File: src/rtl/pulse_train_pkg.sv
// pulse_train_pkg: shared state type, latched-config struct and width helpers
// for the pulse-train generator.
// Optional feature macro: PULSE_TRAIN_REPEAT_EN (adds the per-channel repeat bit).
package pulse_train_pkg;

  localparam int PT_CNT_W   = 16;
  localparam int PT_WIDTH_W = 16;
  // One extra bit so 2*cnt + 1 always fits.
  localparam int PT_FLIP_W  = PT_CNT_W + 1;

  typedef enum logic {
    IDLE = 1'b0,
    RUN  = 1'b1
  } pt_state_e;

  // Config captured on an accepted start; sized for the package widths.
  typedef struct packed {
    logic [PT_CNT_W-1:0]   cnt;
    logic [PT_WIDTH_W-1:0] hi;
    logic [PT_WIDTH_W-1:0] lo;
    logic                  spol;
    logic                  epol;
`ifdef PULSE_TRAIN_REPEAT_EN
    logic                  rpt;
`endif
  } pt_cfg_t;

  // Total number of output flips for one train.
  function automatic logic [PT_FLIP_W-1:0] flip_count(input pt_cfg_t c);
    return {c.cnt, 1'b0} + PT_FLIP_W'(c.spol ^ c.epol);
  endfunction

  // Phase down-counter load value; a width of 0 behaves like 1.
  function automatic logic [PT_WIDTH_W-1:0] hold_load(input logic [PT_WIDTH_W-1:0] w);
    return (w == '0) ? '0 : w - PT_WIDTH_W'(1);
  endfunction

endpackage

File: src/rtl/pulse_train_ch.sv
// pulse_train_ch: one pulse-train channel (FSM, phase down-counter, flip counter).
// Optional feature macro: PULSE_TRAIN_REPEAT_EN (cfg_repeat input, continuous trains).
//
// state | meaning
// IDLE  | output holds last level, waiting for start
// RUN   | train in progress, busy high, phase counter timing each level
module pulse_train_ch
  import pulse_train_pkg::*;
#(
  parameter int CntW   = PT_CNT_W,
  parameter int WidthW = PT_WIDTH_W
) (
  input  logic              clk,
  input  logic              reset,
  input  logic              start,
  input  logic              abort,
  input  logic [CntW-1:0]   cfg_cnt,
  input  logic [WidthW-1:0] cfg_hi,
  input  logic [WidthW-1:0] cfg_lo,
  input  logic              cfg_spol,
  input  logic              cfg_epol,
`ifdef PULSE_TRAIN_REPEAT_EN
  input  logic              cfg_repeat,
`endif
  output logic              pulse_o,
  output logic              busy,
  output logic              done
);

  pt_state_e             state_q, state_d;
  pt_cfg_t               cfg_q, cfg_d, new_cfg;
  logic [PT_FLIP_W-1:0]  rem_q, rem_d;      // flips still to take, current one excluded
  logic [PT_FLIP_W-1:0]  new_flips;
  logic [PT_WIDTH_W-1:0] phase_q, phase_d;  // cycles left in the current level, minus one
  logic                  pulse_q, pulse_d;
  logic                  done_q, done_d;
  logic                  repeat_eff;

`ifdef PULSE_TRAIN_REPEAT_EN
  assign repeat_eff = cfg_q.rpt && (cfg_q.spol == cfg_q.epol);
`else
  assign repeat_eff = 1'b0;
`endif

  // Next-state, counter and output decode.
  always_comb begin
    state_d      = state_q;
    cfg_d        = cfg_q;
    rem_d        = rem_q;
    phase_d      = phase_q;
    pulse_d      = pulse_q;
    done_d       = 1'b0;
    new_cfg      = '0;
    new_cfg.cnt  = PT_CNT_W'(cfg_cnt);
    new_cfg.hi   = PT_WIDTH_W'(cfg_hi);
    new_cfg.lo   = PT_WIDTH_W'(cfg_lo);
    new_cfg.spol = cfg_spol;
    new_cfg.epol = cfg_epol;
`ifdef PULSE_TRAIN_REPEAT_EN
    new_cfg.rpt  = cfg_repeat;
`endif
    new_flips    = flip_count(new_cfg);

    case (state_q)
      IDLE: begin
        if (start && !abort) begin
          cfg_d = new_cfg;
          if (new_flips == '0) begin
            pulse_d = new_cfg.spol;
            done_d  = 1'b1;
          end else if (new_flips == PT_FLIP_W'(1)) begin
            // Single flip is also the last one: no RUN phase.
            pulse_d = new_cfg.epol;
            done_d  = 1'b1;
          end else begin
            pulse_d = ~new_cfg.spol;
            rem_d   = new_flips - PT_FLIP_W'(1);
            phase_d = hold_load(new_cfg.hi);
            state_d = RUN;
          end
        end
      end
      RUN: begin
        if (abort) begin
          pulse_d = cfg_q.epol;
          rem_d   = '0;
          phase_d = '0;
          state_d = IDLE;
        end else if (phase_q != '0) begin
          phase_d = phase_q - PT_WIDTH_W'(1);
        end else if (rem_q == PT_FLIP_W'(1)) begin
          pulse_d = cfg_q.epol;
          done_d  = 1'b1;
          if (repeat_eff) begin
            // Hold the end level for lo cycles, then the next flip is flip 1 again.
            rem_d   = flip_count(cfg_q);
            phase_d = hold_load(cfg_q.lo);
          end else begin
            rem_d   = '0;
            phase_d = '0;
            state_d = IDLE;
          end
        end else begin
          rem_d   = rem_q - PT_FLIP_W'(1);
          pulse_d = ~pulse_q;
          // Leaving the idle level means entering the active phase.
          phase_d = (pulse_q == cfg_q.spol) ? hold_load(cfg_q.hi) : hold_load(cfg_q.lo);
        end
      end
      default: state_d = IDLE;
    endcase
  end

  // State and datapath registers with synchronous reset.
  always_ff @(posedge clk) begin
    if (reset) begin
      state_q <= IDLE;
      cfg_q   <= '0;
      rem_q   <= '0;
      phase_q <= '0;
      pulse_q <= 1'b0;
      done_q  <= 1'b0;
    end else begin
      state_q <= state_d;
      cfg_q   <= cfg_d;
      rem_q   <= rem_d;
      phase_q <= phase_d;
      pulse_q <= pulse_d;
      done_q  <= done_d;
    end
  end

  assign pulse_o = pulse_q;
  assign busy    = (state_q == RUN);
  assign done    = done_q;

endmodule

File: src/rtl/pulse_train_gen.sv
// pulse_train_gen: NumCh independent pulse-train channels side by side.
// Optional feature macro: PULSE_TRAIN_REPEAT_EN (adds cfg_repeat per channel).
module pulse_train_gen
  import pulse_train_pkg::*;
#(
  parameter int NumCh  = 4,
  parameter int CntW   = PT_CNT_W,
  parameter int WidthW = PT_WIDTH_W
) (
  input  logic                         clk,
  input  logic                         reset,
  input  logic [NumCh-1:0]             start,
  input  logic [NumCh-1:0]             abort,
  input  logic [NumCh-1:0][CntW-1:0]   cfg_cnt,
  input  logic [NumCh-1:0][WidthW-1:0] cfg_hi,
  input  logic [NumCh-1:0][WidthW-1:0] cfg_lo,
  input  logic [NumCh-1:0]             cfg_spol,
  input  logic [NumCh-1:0]             cfg_epol,
`ifdef PULSE_TRAIN_REPEAT_EN
  input  logic [NumCh-1:0]             cfg_repeat,
`endif
  output logic [NumCh-1:0]             pulse_o,
  output logic [NumCh-1:0]             busy,
  output logic [NumCh-1:0]             done
);

  for (genvar i = 0; i < NumCh; i++) begin : g_ch
    pulse_train_ch #(
      .CntW  (CntW),
      .WidthW(WidthW)
    ) u_ch (
      .clk       (clk),
      .reset     (reset),
      .start     (start[i]),
      .abort     (abort[i]),
      .cfg_cnt   (cfg_cnt[i]),
      .cfg_hi    (cfg_hi[i]),
      .cfg_lo    (cfg_lo[i]),
      .cfg_spol  (cfg_spol[i]),
      .cfg_epol  (cfg_epol[i]),
`ifdef PULSE_TRAIN_REPEAT_EN
      .cfg_repeat(cfg_repeat[i]),
`endif
      .pulse_o   (pulse_o[i]),
      .busy      (busy[i]),
      .done      (done[i])
    );
  end

endmodule
File: config.mk
export PLATFORM = asap7
export DESIGN_NAME = pulse_train_gen
export DESIGN_NICKNAME = d
export VERILOG_FILES = /design/src/rtl/pulse_train_pkg.sv /design/src/rtl/pulse_train_ch.sv /design/src/rtl/pulse_train_gen.sv
export SDC_FILE = /design/constraint.sdc
export NUM_CORES = 1
export LEC_CHECK = 0
export ABC_AREA = 1
export BUFFER_PORTS_ARGS = -buffer_cell BUFx4_ASAP7_75t_R
export CAP_MARGIN = 15
export CELL_PAD_IN_SITES_DETAIL_PLACEMENT = 1
export CELL_PAD_IN_SITES_GLOBAL_PLACEMENT = 2
export CORE_ASPECT_RATIO = 0.9
export CORE_MARGIN = 2
export CORE_UTILIZATION = 36
export CORNER = TC
export CTS_BUF_LIST = BUFx8_ASAP7_75t_R
export CTS_CLUSTER_SIZE = 30
export DETAILED_ROUTE_END_ITERATION = 10
export GPL_TIMING_DRIVEN = 1
export PLACE_DENSITY = 0.81
export SLEW_MARGIN = 20
export SYNTH_ARGS = -nofsm -noshare
export SYNTH_HDL_FRONTEND = slang
export SYNTH_SLANG_ARGS = --single-unit
File: constraint.sdc
# times in ps, capacitances in fF
create_clock -name clk -period 340 [get_ports clk]
set_clock_uncertainty 5 [all_clocks]
set_input_delay 68 -clock clk [delete_from_list [all_inputs] [get_ports clk]]
set_output_delay 68 -clock clk [all_outputs]
set_load 2 [all_outputs]
==> summary.md, run 1 <==
| Metric | Value |
|---|---|
| Synth area leaders | `DFFHQNx1 (24%), AOI21x1 (11%), NAND2x1 (8.6%)` |
| N_diodes | `0` |
| Flop2flop setup slack | `13 ps` |
| First-pass GRT wire length | `14000 um` |
| Layout area overhead | `15.6%` |
| GPL Wtd Cong | `0.566` |
| Core ar. | `953 sq um` |
| Hold depth | `3` |
| Worst Setup SP | `g_ch[1].u_ch.phase_q[5]` |
| CP Class | `reg2reg` |
| Remaining antenna violation count after routing | `0` |
| Asr flop ratio synth | `0` |
| Share of layout cells above drive strength 1 | `0.332` |
| Slew HR | `0.246` |
| Commonest non-fill, non-tap cell in the layout | `INVx1` |
| Flop pwr share | `0.333` |
| Startpoint type of the worst setup path | `flop` |
| Top_reg_cell synth | `DFFHQNx1` |
| RR Endpoint | `g_ch[1].u_ch.rem_q[3]` |
| # port buffers | `221` |
| Total GRT Usage | `0.0866` |
| Chip Width | `36.7 um` |
| Clk Latency, worst-skew pair | `88 ps` |
| Area of the mapped netlist | `347 sq um` |
| Sw frac | `0.362` |
| Starting density of the core | `0.364` |
| PwrDens | `8790 mW/mm^2` |
| Fin crit share | `0.962` |
| P_leak | `338 nW` |
| Clock group share of total power | `0.257` |
| Min-Delay Path Class | `in2reg` |
| Die area | `0.00123 sq mm` |
| Filler Cell Count | `6141` |
| CP required | `402 ps` |
| Netlist cell types | `41` |
| Die H | `33.5 um` |
| HPWL Detailed | `7180 um` |
| Vias post-DR | `26900` |
| Drt first pass iters | `4` |
| Setup violators final | `0` |
| Ports | `222` |
| Gate power share | `0.410` |
| Number of global-route vias before repair | `26200` |
| Pin count of the biggest net entering global routing | `119` |
| Ys Warns | `1` |
| Worst setup margin | `13.1 ps` |
| Num CTS Buffers | `41` |
| Seq/Total Area, Yosys | `0.235` |
| Status | `finished, final reports clean` |
| # Max-Cap Violations | `0` |
| Reg2reg path depth | `10` |
| Psw | `1.28 mW` |
| Clock Pin Slew Worst Setup and Hold Paths | `16 ps` |
| Remaining global-route overflow | `0` |
| Worst Path Arrival | `389 ps` |
| Hold Vio Cnt, Final | `0` |
| Max Fclk | `3060 MHz` |
| CTS Sinks | `280` |
| Pins Over Slew Limit | `0` |
| Site Rows | `108` |
| Final std cells w/o fill | `3687` |
| Cells after Synth | `2993` |
| Layout Utilization | `0.421` |
| Fin nets | `3599` |
| Most frequent cells in the layout | `INVx1 (363), NAND2x1 (340), AOI21x1 (319)` |
| CTS max path bufs | `3` |
| Crit-path max FO | `12` |
| Wire per inst | `2.45 um` |
| Via-per-instance ratio | `7.30` |
| Crit path capture type | `flop` |
| Remaining DRCs | `0` |
| Peak supply drop | `3.76 mV` |
| Iter 0 DRT Violations | `394` |
| P_int | `2.25 mW` |
| Top cell type's share of synthesized area | `0.235` |
| Post-Syn Area per Cell | `0.116 sq um` |
| Root Buffer | `BUFx8` |
| Post-Place Setup Slack | `-14.7 ps` |
| Net Count, Synth | `3203` |
| Worst Hold Path EP | `g_ch[2].u_ch.phase_q[15]` |
| Reg2reg start | `g_ch[1].u_ch.phase_q[5]` |
| Yosys reg bits | `280` |
| CTS tree | `built` |
| H-tree levels | `2` |
| Area leader, netlist | `DFFHQNx1` |
| Placed cells | `3535` |
| DRT Wirelength | `9050 um` |
| Slew @ Worst Pin | `241 ps` |
| Fin crit period | `327 ps` |
| Beginning of the worst hold path | `cfg_hi[47]` |
## worst max path at each step
stage,end,slack [ps]
after floorplan,g_ch[1].u_ch.rem_q[13],-1
final,g_ch[1].u_ch.rem_q[3],13
after global placement,g_ch[0].u_ch.phase_q[1],-6
after global routing,g_ch[2].u_ch.rem_q[9],-0.2
after detailed placement,g_ch[0].u_ch.phase_q[11],-15
after CTS,busy[0],3
## layer usage
layer	global-route usage	wire length, um
M4	0.0233	678
M6	0	0
M2	0.210	3870
M5	0.0183	286
M3	0.170	4220
M7	0	0
## power groups by stage
stage                     registers (mW)  clock network (mW)  logic, mW
after CTS                           1.17               0.923       1.44
after detailed placement            1.20                   0       1.42
after floorplan                     1.19                   0       1.15
after global routing                1.18               0.962       1.52
final                               1.17               0.906       1.45
after global placement              1.20                   0       1.41
## Yosys cell counts (10+ instances only)
master,count
OA211x2,14
AOI21x1,319
AND2x2,92
NOR2x2,10
AOI22x1,33
AO22x1,20
AO21x1,144
INVx2,11
INVx1,356
OAI21x1,256
AND4x1,36
NOR2x1,319
NAND3x1,42
OR4x1,10
BUFx2,98
XOR2x2,135
NAND2x2,15
BUFx3,14
OR3x1,33
AND3x1,54
XNOR2x2,32
NAND2x1,342
NOR3x1,24
OA21x2,257
DFFHQNx1,280
## what timing repair did
action / in CTS / in global routing
hold buffers: 67 / 2
resized for setup: 6 / 7
endpoints found under the setup margin: 21 / 58
setup buffers: 2 / 11
pin swaps: 1 / 8
hold endpoints to repair: 67 / 2
## sequential cells by signal, summed over array words and instances (netlist names)
signal	count
g_ch.u_ch.cfg_q	136
g_ch.u_ch.rem_q	68
g_ch.u_ch.phase_q	64
g_ch.u_ch.busy	4
g_ch.u_ch.done	4
g_ch.u_ch.pulse_o	4
## stage by stage
stage	hold slack [ps]	TNS (ps)	total power [mW]	cell area, sq um
2_1_floorplan	48.4	-3.35	2.34	347
3_3_place_gp	50.9	-56.9	2.61	384
3_5_place_dp	51.9	-239	2.62	384
4_1_cts	0.00889	0	3.54	399
5_1_grt	0.683	-0.338	3.66	401
6_report	8.94	0	3.52	401
## worst max-delay path, stage by stage, from the launching register on
cell and delay, ps:
DFFHQNx1 61, NAND2x1 23, INVx1 21, NAND2x2 28, NOR3x2 30, NAND2x2 23, AO21x2 32, NOR2x2 24
INVx4 25, NAND2x1 15, AOI21x1 13
## area by class of cell
class,count,area (sq um),share of cell area
Tap cell,271,7.90,0.0197
Clock inverter,19,0.933,0.00233
Timing Repair Buffer,480,46.2,0.115
Sequential cell,280,81.7,0.204
Multi-Input combinational cell,2217,239,0.595
Clock buffer,51,8.92,0.0223
Inverter,369,16.5,0.0412
## cell families after synthesis
kind of cell	Yosys count	share of synthesized area
AOI/OAI and AO/OA	1057	0.337
DFF	280	0.235
xor gates and xnor gates	167	0.0772
and+or+nand+nor	993	0.273
buffers and inverters	496	0.0774
No activity file was read; power rests on OpenSTA's default activity.
==> inputs of run 2 (changes only) <==
CORE_ASPECT_RATIO = not set   (was 0.9)
CTS_CLUSTER_SIZE = 25   (was 30)
==> run 2 against run 1 <==
Final area up 0.33%. Cell count up 0.92%. First-iteration DRC count down 6.6%. Critical path depth unchanged. Non-clock buffer count up 25. Power down 0.41%. Largest cell class unchanged.
==> summary.md, run 2 (synthesized netlist as in run 1, its figures left out) <==
| Metric | Value |
|---|---|
| Fin crit share | `0.961` |
| Unrepaired setup endpoints after global routing | `false` |
| Chip Width | `35.0 um` |
| Max Fclk | `3060 MHz` |
| Total power | `3.51 mW` |
| P_leak | `338 nW` |
| Clock Pin Slew Worst Setup and Hold Paths | `15 ps` |
| Hold Vio Cnt, Final | `0` |
| Final std cells w/o fill | `3721` |
| Wire per inst | `2.42 um` |
| Share of layout cells above drive strength 1 | `0.336` |
| Cell area after layout | `402 sq um` |
| Worst Setup SP | `g_ch[1].u_ch.phase_q[0]` |
| Num CTS Buffers | `40` |
| CTS Sinks | `280` |
| CTS max path bufs | `3` |
| HPWL Detailed | `7140 um` |
| Placed inst area | `385 sq um` |
| Fin nets | `3623` |
| First-pass GRT wire length | `14000 um` |
| Largest reg by FF count | `g_ch.u_ch.cfg_q` |
| PwrDens | `8720 mW/mm^2` |
| Crit-path max FO | `11` |
| Worst Path Arrival | `392 ps` |
| Clk Latency, worst-skew pair | `89 ps` |
| Site Rows | `114` |
| Biggest regs | `g_ch.u_ch.cfg_q: 136 flops, g_ch.u_ch.rem_q: 68 flops, g_ch.u_ch.phase_q: 64 flops` |
| CP required | `405 ps` |
| Layout Utilization | `0.422` |
| Max FFs per register | `136` |
| H-tree levels | `2` |
| Critical Path Max Stage Delay | `69 ps` |
| Pins Over Slew Limit | `0` |
| Iter 0 DRT Violations | `368` |
| Post-Place Setup Slack | `-17.9 ps` |
| CTS tree | `built` |
| Crit path capture type | `flop` |
| GPL Wtd Cong | `0.572` |
| Worst-path cell chain | `NAND2x2 -> NOR2x2 -> NAND2x2 -> NOR3x2 -> NAND2x2 -> AO21x2 -> NOR2x2 -> BUFx6f -> OR2x2 -> AOI21x1` |
| Drt first pass iters | `4` |
| Fin crit period | `327 ps` |
| Worst setup margin | `13.3 ps` |
| Die H | `35.0 um` |
| Min-Delay Path Class | `in2reg` |
| Reg2reg start | `g_ch[1].u_ch.phase_q[0]` |
| Most frequent cells in the layout | `INVx1 (361), NAND2x1 (341), NOR2x1 (319), AOI21x1 (319), DFFHQNx1 (277)` |
| Slew @ Worst Pin | `159 ps` |
| Vias post-DR | `26800` |
| DRT Wirelength | `8990 um` |
| Max stage delay cell, worst path | `DFFHQNx1` |
| # Max-Cap Violations | `0` |
| Most used cell, CP | `NAND2x2` |
| Total GRT Usage | `0.0865` |
| Remaining DRCs | `0` |
| N_diodes | `0` |
| Core ar. | `952 sq um` |
| Setup violators final | `0` |
| Pin count of the biggest net entering global routing | `60` |
| Startpoint type of the worst setup path | `flop` |
| Layout area overhead | `15.9%` |
| Status | `finished, final reports clean` |
| Die area | `0.00123 sq mm` |
| Slew HR | `0.503` |
| Beginning of the worst hold path | `cfg_hi[62]` |
| Via-per-instance ratio | `7.21` |
| Ports | `222` |
| Placed cells | `3559` |
| Remaining global-route overflow | `0` |
| Starting density of the core | `0.364` |
| # port buffers | `221` |
| Number of global-route vias before repair | `26300` |
| Commonest non-fill, non-tap cell in the layout | `INVx1` |
| CP Class | `reg2reg` |
| Remaining antenna violation count after routing | `0` |
| Root Buffer | `BUFx8` |
| Peak supply drop | `2.51 mV` |
run 2: changes by cell type in the layout (fill, tap and decap cells not counted), sizes merged:
cell	delta
BUF	+22
INV	-3
run 2: repair_timing:
| item | 4_1_cts | 5_1_grt |
|---|---|---|
| gates resized for setup | 5 | 5 |
| hold buffers | 75 | 3 |
| endpoints found under the hold margin | 75 | 3 |
| setup buffers | 2 | 18 |
| endpoints found under the setup margin | 4 | 54 |
| pin swaps | 1 | 8 |
run 2: critical path, delay by kind of cell (launching register included):
family | cells | cell delay, ps
AO/OA/AOI/OAI | 2 | 45
flip-flops | 1 | 69
buffers and inverters | 1 | 29
AND/OR/NAND/NOR | 7 | 155
run 2: layout make-up:
| cell class | count | area [sq um] |
|---|---|---|
| clock buffer | 48 | 8.40 |
| tap | 286 | 8.34 |
| clock inverter | 16 | 0.875 |
| sequential | 280 | 81.7 |
| inverter | 369 | 16.5 |
| multi-input combinational | 2217 | 239 |
| timing repair buffer | 505 | 47.9 |
| fill | 6190 | 550 |
run 2: worst paths after layout:
kind	cells past startpoint	slack, ps	end
max	10	13	g_ch[1].u_ch.rem_q[8]
min	2	9	g_ch[3].u_ch.cfg_q[32]
max reg2reg	10	13	g_ch[1].u_ch.rem_q[8]
min reg2reg	1	50	g_ch[1].u_ch.cfg_q[1]
run 2: where the power goes:
part / internal, mW / switching [mW]
sequential: 1.09 / 0.0869
clock: 0.487 / 0.397
combinational: 0.653 / 0.799
total: 2.22 / 1.28
run 2: through the flow:
stage                     setup TNS (ps)  hold WS [ps]
final                                  0          9.00
after global routing                   0         0.138
after detailed placement            -644          50.5
after CTS                              0        0.0617
after global placement              -320          49.4
after floorplan                    -3.35          48.4
run 2: routing by layer:
| layer | share of wire | GRT usage | up-vias | routed length [um] |
|---|---|---|---|---|
| M1 | - | - | 10700 | - |
| M2 | 0.41 | 0.196 | 15000 | 3670 |
| M3 | 0.50 | 0.182 | 915 | 4490 |
| M4 | 0.064 | 0.0214 | 194 | 577 |
| M5 | 0.029 | 0.0172 | 0 | 260 |
| M6 | 0 | 0 | 0 | 0 |
| M7 | 0 | 0 | - | 0 |
==> inputs of run 3 (changes only) <==
CORE_MARGIN = not set   (was 2)
PLACE_DENSITY = not set   (was 0.81)
PLACE_DENSITY_LB_ADDON = 0.1   (was not set)
SETUP_SLACK_MARGIN = 50.0   (was not set)
==> run 3 against run 2 <==
Flip-flop and latch count stayed put. Worst setup slack gained 12 ps. Via count increased by 2.3%. Sequential power about the same. Cell count rose by 4.1%.
==> summary.md, run 3 (synthesized netlist as in run 1, its figures left out) <==
| Metric | Value |
|---|---|
| Crit-path max FO | `8` |
| DRT Wirelength | `9140 um` |
| Filler Cell Count | `6353` |
| Area of the multi-input gates | `246 sq um` |
| Number of global-route vias before repair | `26800` |
| Starting density of the core | `0.364` |
| Unrepaired setup endpoints after global routing | `true` |
| Die H | `33.0 um` |
| # Max-Cap Violations | `0` |
| CTS max path bufs | `3` |
| Iter 0 DRT Violations | `335` |
| H-tree levels | `2` |
| Remaining antenna violation count after routing | `0` |
| Core ar. | `954 sq um` |
| Max Fclk | `3180 MHz` |
| Setup violators final | `0` |
| Status | `finished, final reports clean` |
| N_diodes | `0` |
| Site Rows | `114` |
| Chip Width | `33.0 um` |
| Ports | `222` |
| Sequential cell area | `81.7 sq um` |
| Remaining DRCs | `0` |
| Post-Place Setup Slack | `-11.9 ps` |
| Biggest regs | `g_ch.u_ch.cfg_q: 136 flops, g_ch.u_ch.rem_q: 68 flops, g_ch.u_ch.phase_q: 64 flops` |
| Wire per inst | `2.36 um` |
| Peak supply drop | `2.73 mV` |
| Share of layout cells above drive strength 1 | `0.399` |
| Num CTS Buffers | `42` |
| Remaining global-route overflow | `0` |
| Pins Over Slew Limit | `0` |
| P_leak | `378 nW` |
| Crit path capture type | `flop` |
| HPWL Detailed | `7020 um` |
| Worst setup margin | `25.6 ps` |
| Drt first pass iters | `4` |
| Min-Delay Path Class | `in2reg` |
| PwrDens | `8700 mW/mm^2` |
| First-pass GRT wire length | `14100 um` |
| Commonest non-fill, non-tap cell in the layout | `INVx1` |
| Fin crit share | `0.925` |
| Clock Pin Slew Worst Setup and Hold Paths | `15 ps` |
| Hold Vio Cnt, Final | `0` |
| Fin crit period | `314 ps` |
| Max FFs per register | `136` |
| Clk Latency, worst-skew pair | `89 ps` |
| Worst Path Arrival | `385 ps` |
| Most frequent cells in the layout | `INVx1 (345), AOI21x1 (319), NOR2x1 (287)` |
| Startpoint type of the worst setup path | `flop` |
| Largest reg by FF count | `g_ch.u_ch.cfg_q` |
| Pin count of the biggest net entering global routing | `61` |
| Vias post-DR | `27400` |
| Total power | `3.72 mW` |
| CP required | `410 ps` |
| Fin nets | `3774` |
| Slew HR | `0.330` |
| CTS Sinks | `280` |
| Die area | `0.00109 sq mm` |
| CTS tree | `built` |
| Via-per-instance ratio | `7.08` |
| Total GRT Usage | `0.101` |
| Layout area overhead | `23.4%` |
| Slew @ Worst Pin | `215 ps` |
| CP Class | `reg2reg` |
| GPL Wtd Cong | `0.566` |
| Root Buffer | `BUFx8` |
| # port buffers | `221` |
## run 3: final cells by class
class                      count  area share
multi-input combinational   2218       0.575
sequential                   280       0.191
timing repair buffer         650       0.151
inverter                     369      0.0398
clock buffer                  54      0.0221
tap                          286      0.0195
clock inverter                14     0.00150
timing repair inverter         3    0.000545
## run 3: timing repair
action                                  CTS  global route
pin swaps                                65            73
setup buffers                           102            54
hold endpoints to repair                 73             2
hold buffers                             73             2
cloned                                    3             4
gates resized for setup                 103            69
endpoints found under the setup margin  142           152
## run 3: layer usage
layer,global-route usage,vias to the layer above,wire (um)
M1,-,11000,-
M2,0.248,15300,4030
M3,0.202,887,4370
M4,0.0206,199,517
M5,0.0165,0,220
M6,0,0,0
M7,0,-,0
## run 3: worst max-delay path: stages, from the launching register on
cell and delay (ps):
DFFHQNx1 56, NAND2x1 26, NOR2x1 21, NAND2x1 16, NOR2x1 17, NAND2x1 19, OAI21x1 19, NAND2x1 21
BUFx3 21, NOR2x1 12, BUFx6f 25, BUFx6f 21, OAI21x1 8, AOI21x1 12
## run 3: per-stage QoR
stage	cell area (sq um)	std cells	util	hold WS (ps)	setup TNS (ps)
after floorplan	351	2993	-	48.4	-3.71
after global placement	390	3568	0.409	49.4	-237
after detailed placement	390	3568	0.409	50.9	-405
after CTS	420	3814	0.440	0.394	0
after global routing	428	3874	0.449	0.0631	0
final	428	3874	0.449	9.25	0
## run 3: report_power, final
| part | internal, mW | total (mW) | switching [mW] |
|---|---|---|---|
| Clock | 0.541 | 0.935 | 0.394 |
| Sequential | 1.09 | 1.17 | 0.0800 |
| Combinational | 0.754 | 1.62 | 0.868 |
| Total | 2.38 | 3.72 | 1.34 |
## run 3: path summary, 6_finish.rpt
| check | end | depth (start not counted) | slack [ps] | startpoint |
|---|---|---|---|---|
| setup / recovery | g_ch[0].u_ch.rem_q[11] | 13 | 26 | g_ch[0].u_ch.phase_q[6] |
| hold / removal | g_ch[3].u_ch.cfg_q[30] | 2 | 9 | cfg_hi[60] |
| setup reg to reg | g_ch[0].u_ch.rem_q[11] | 13 | 26 | g_ch[0].u_ch.phase_q[6] |
| hold reg to reg | g_ch[1].u_ch.cfg_q[1] | 1 | 50 | g_ch[1].u_ch.cfg_q[1] |
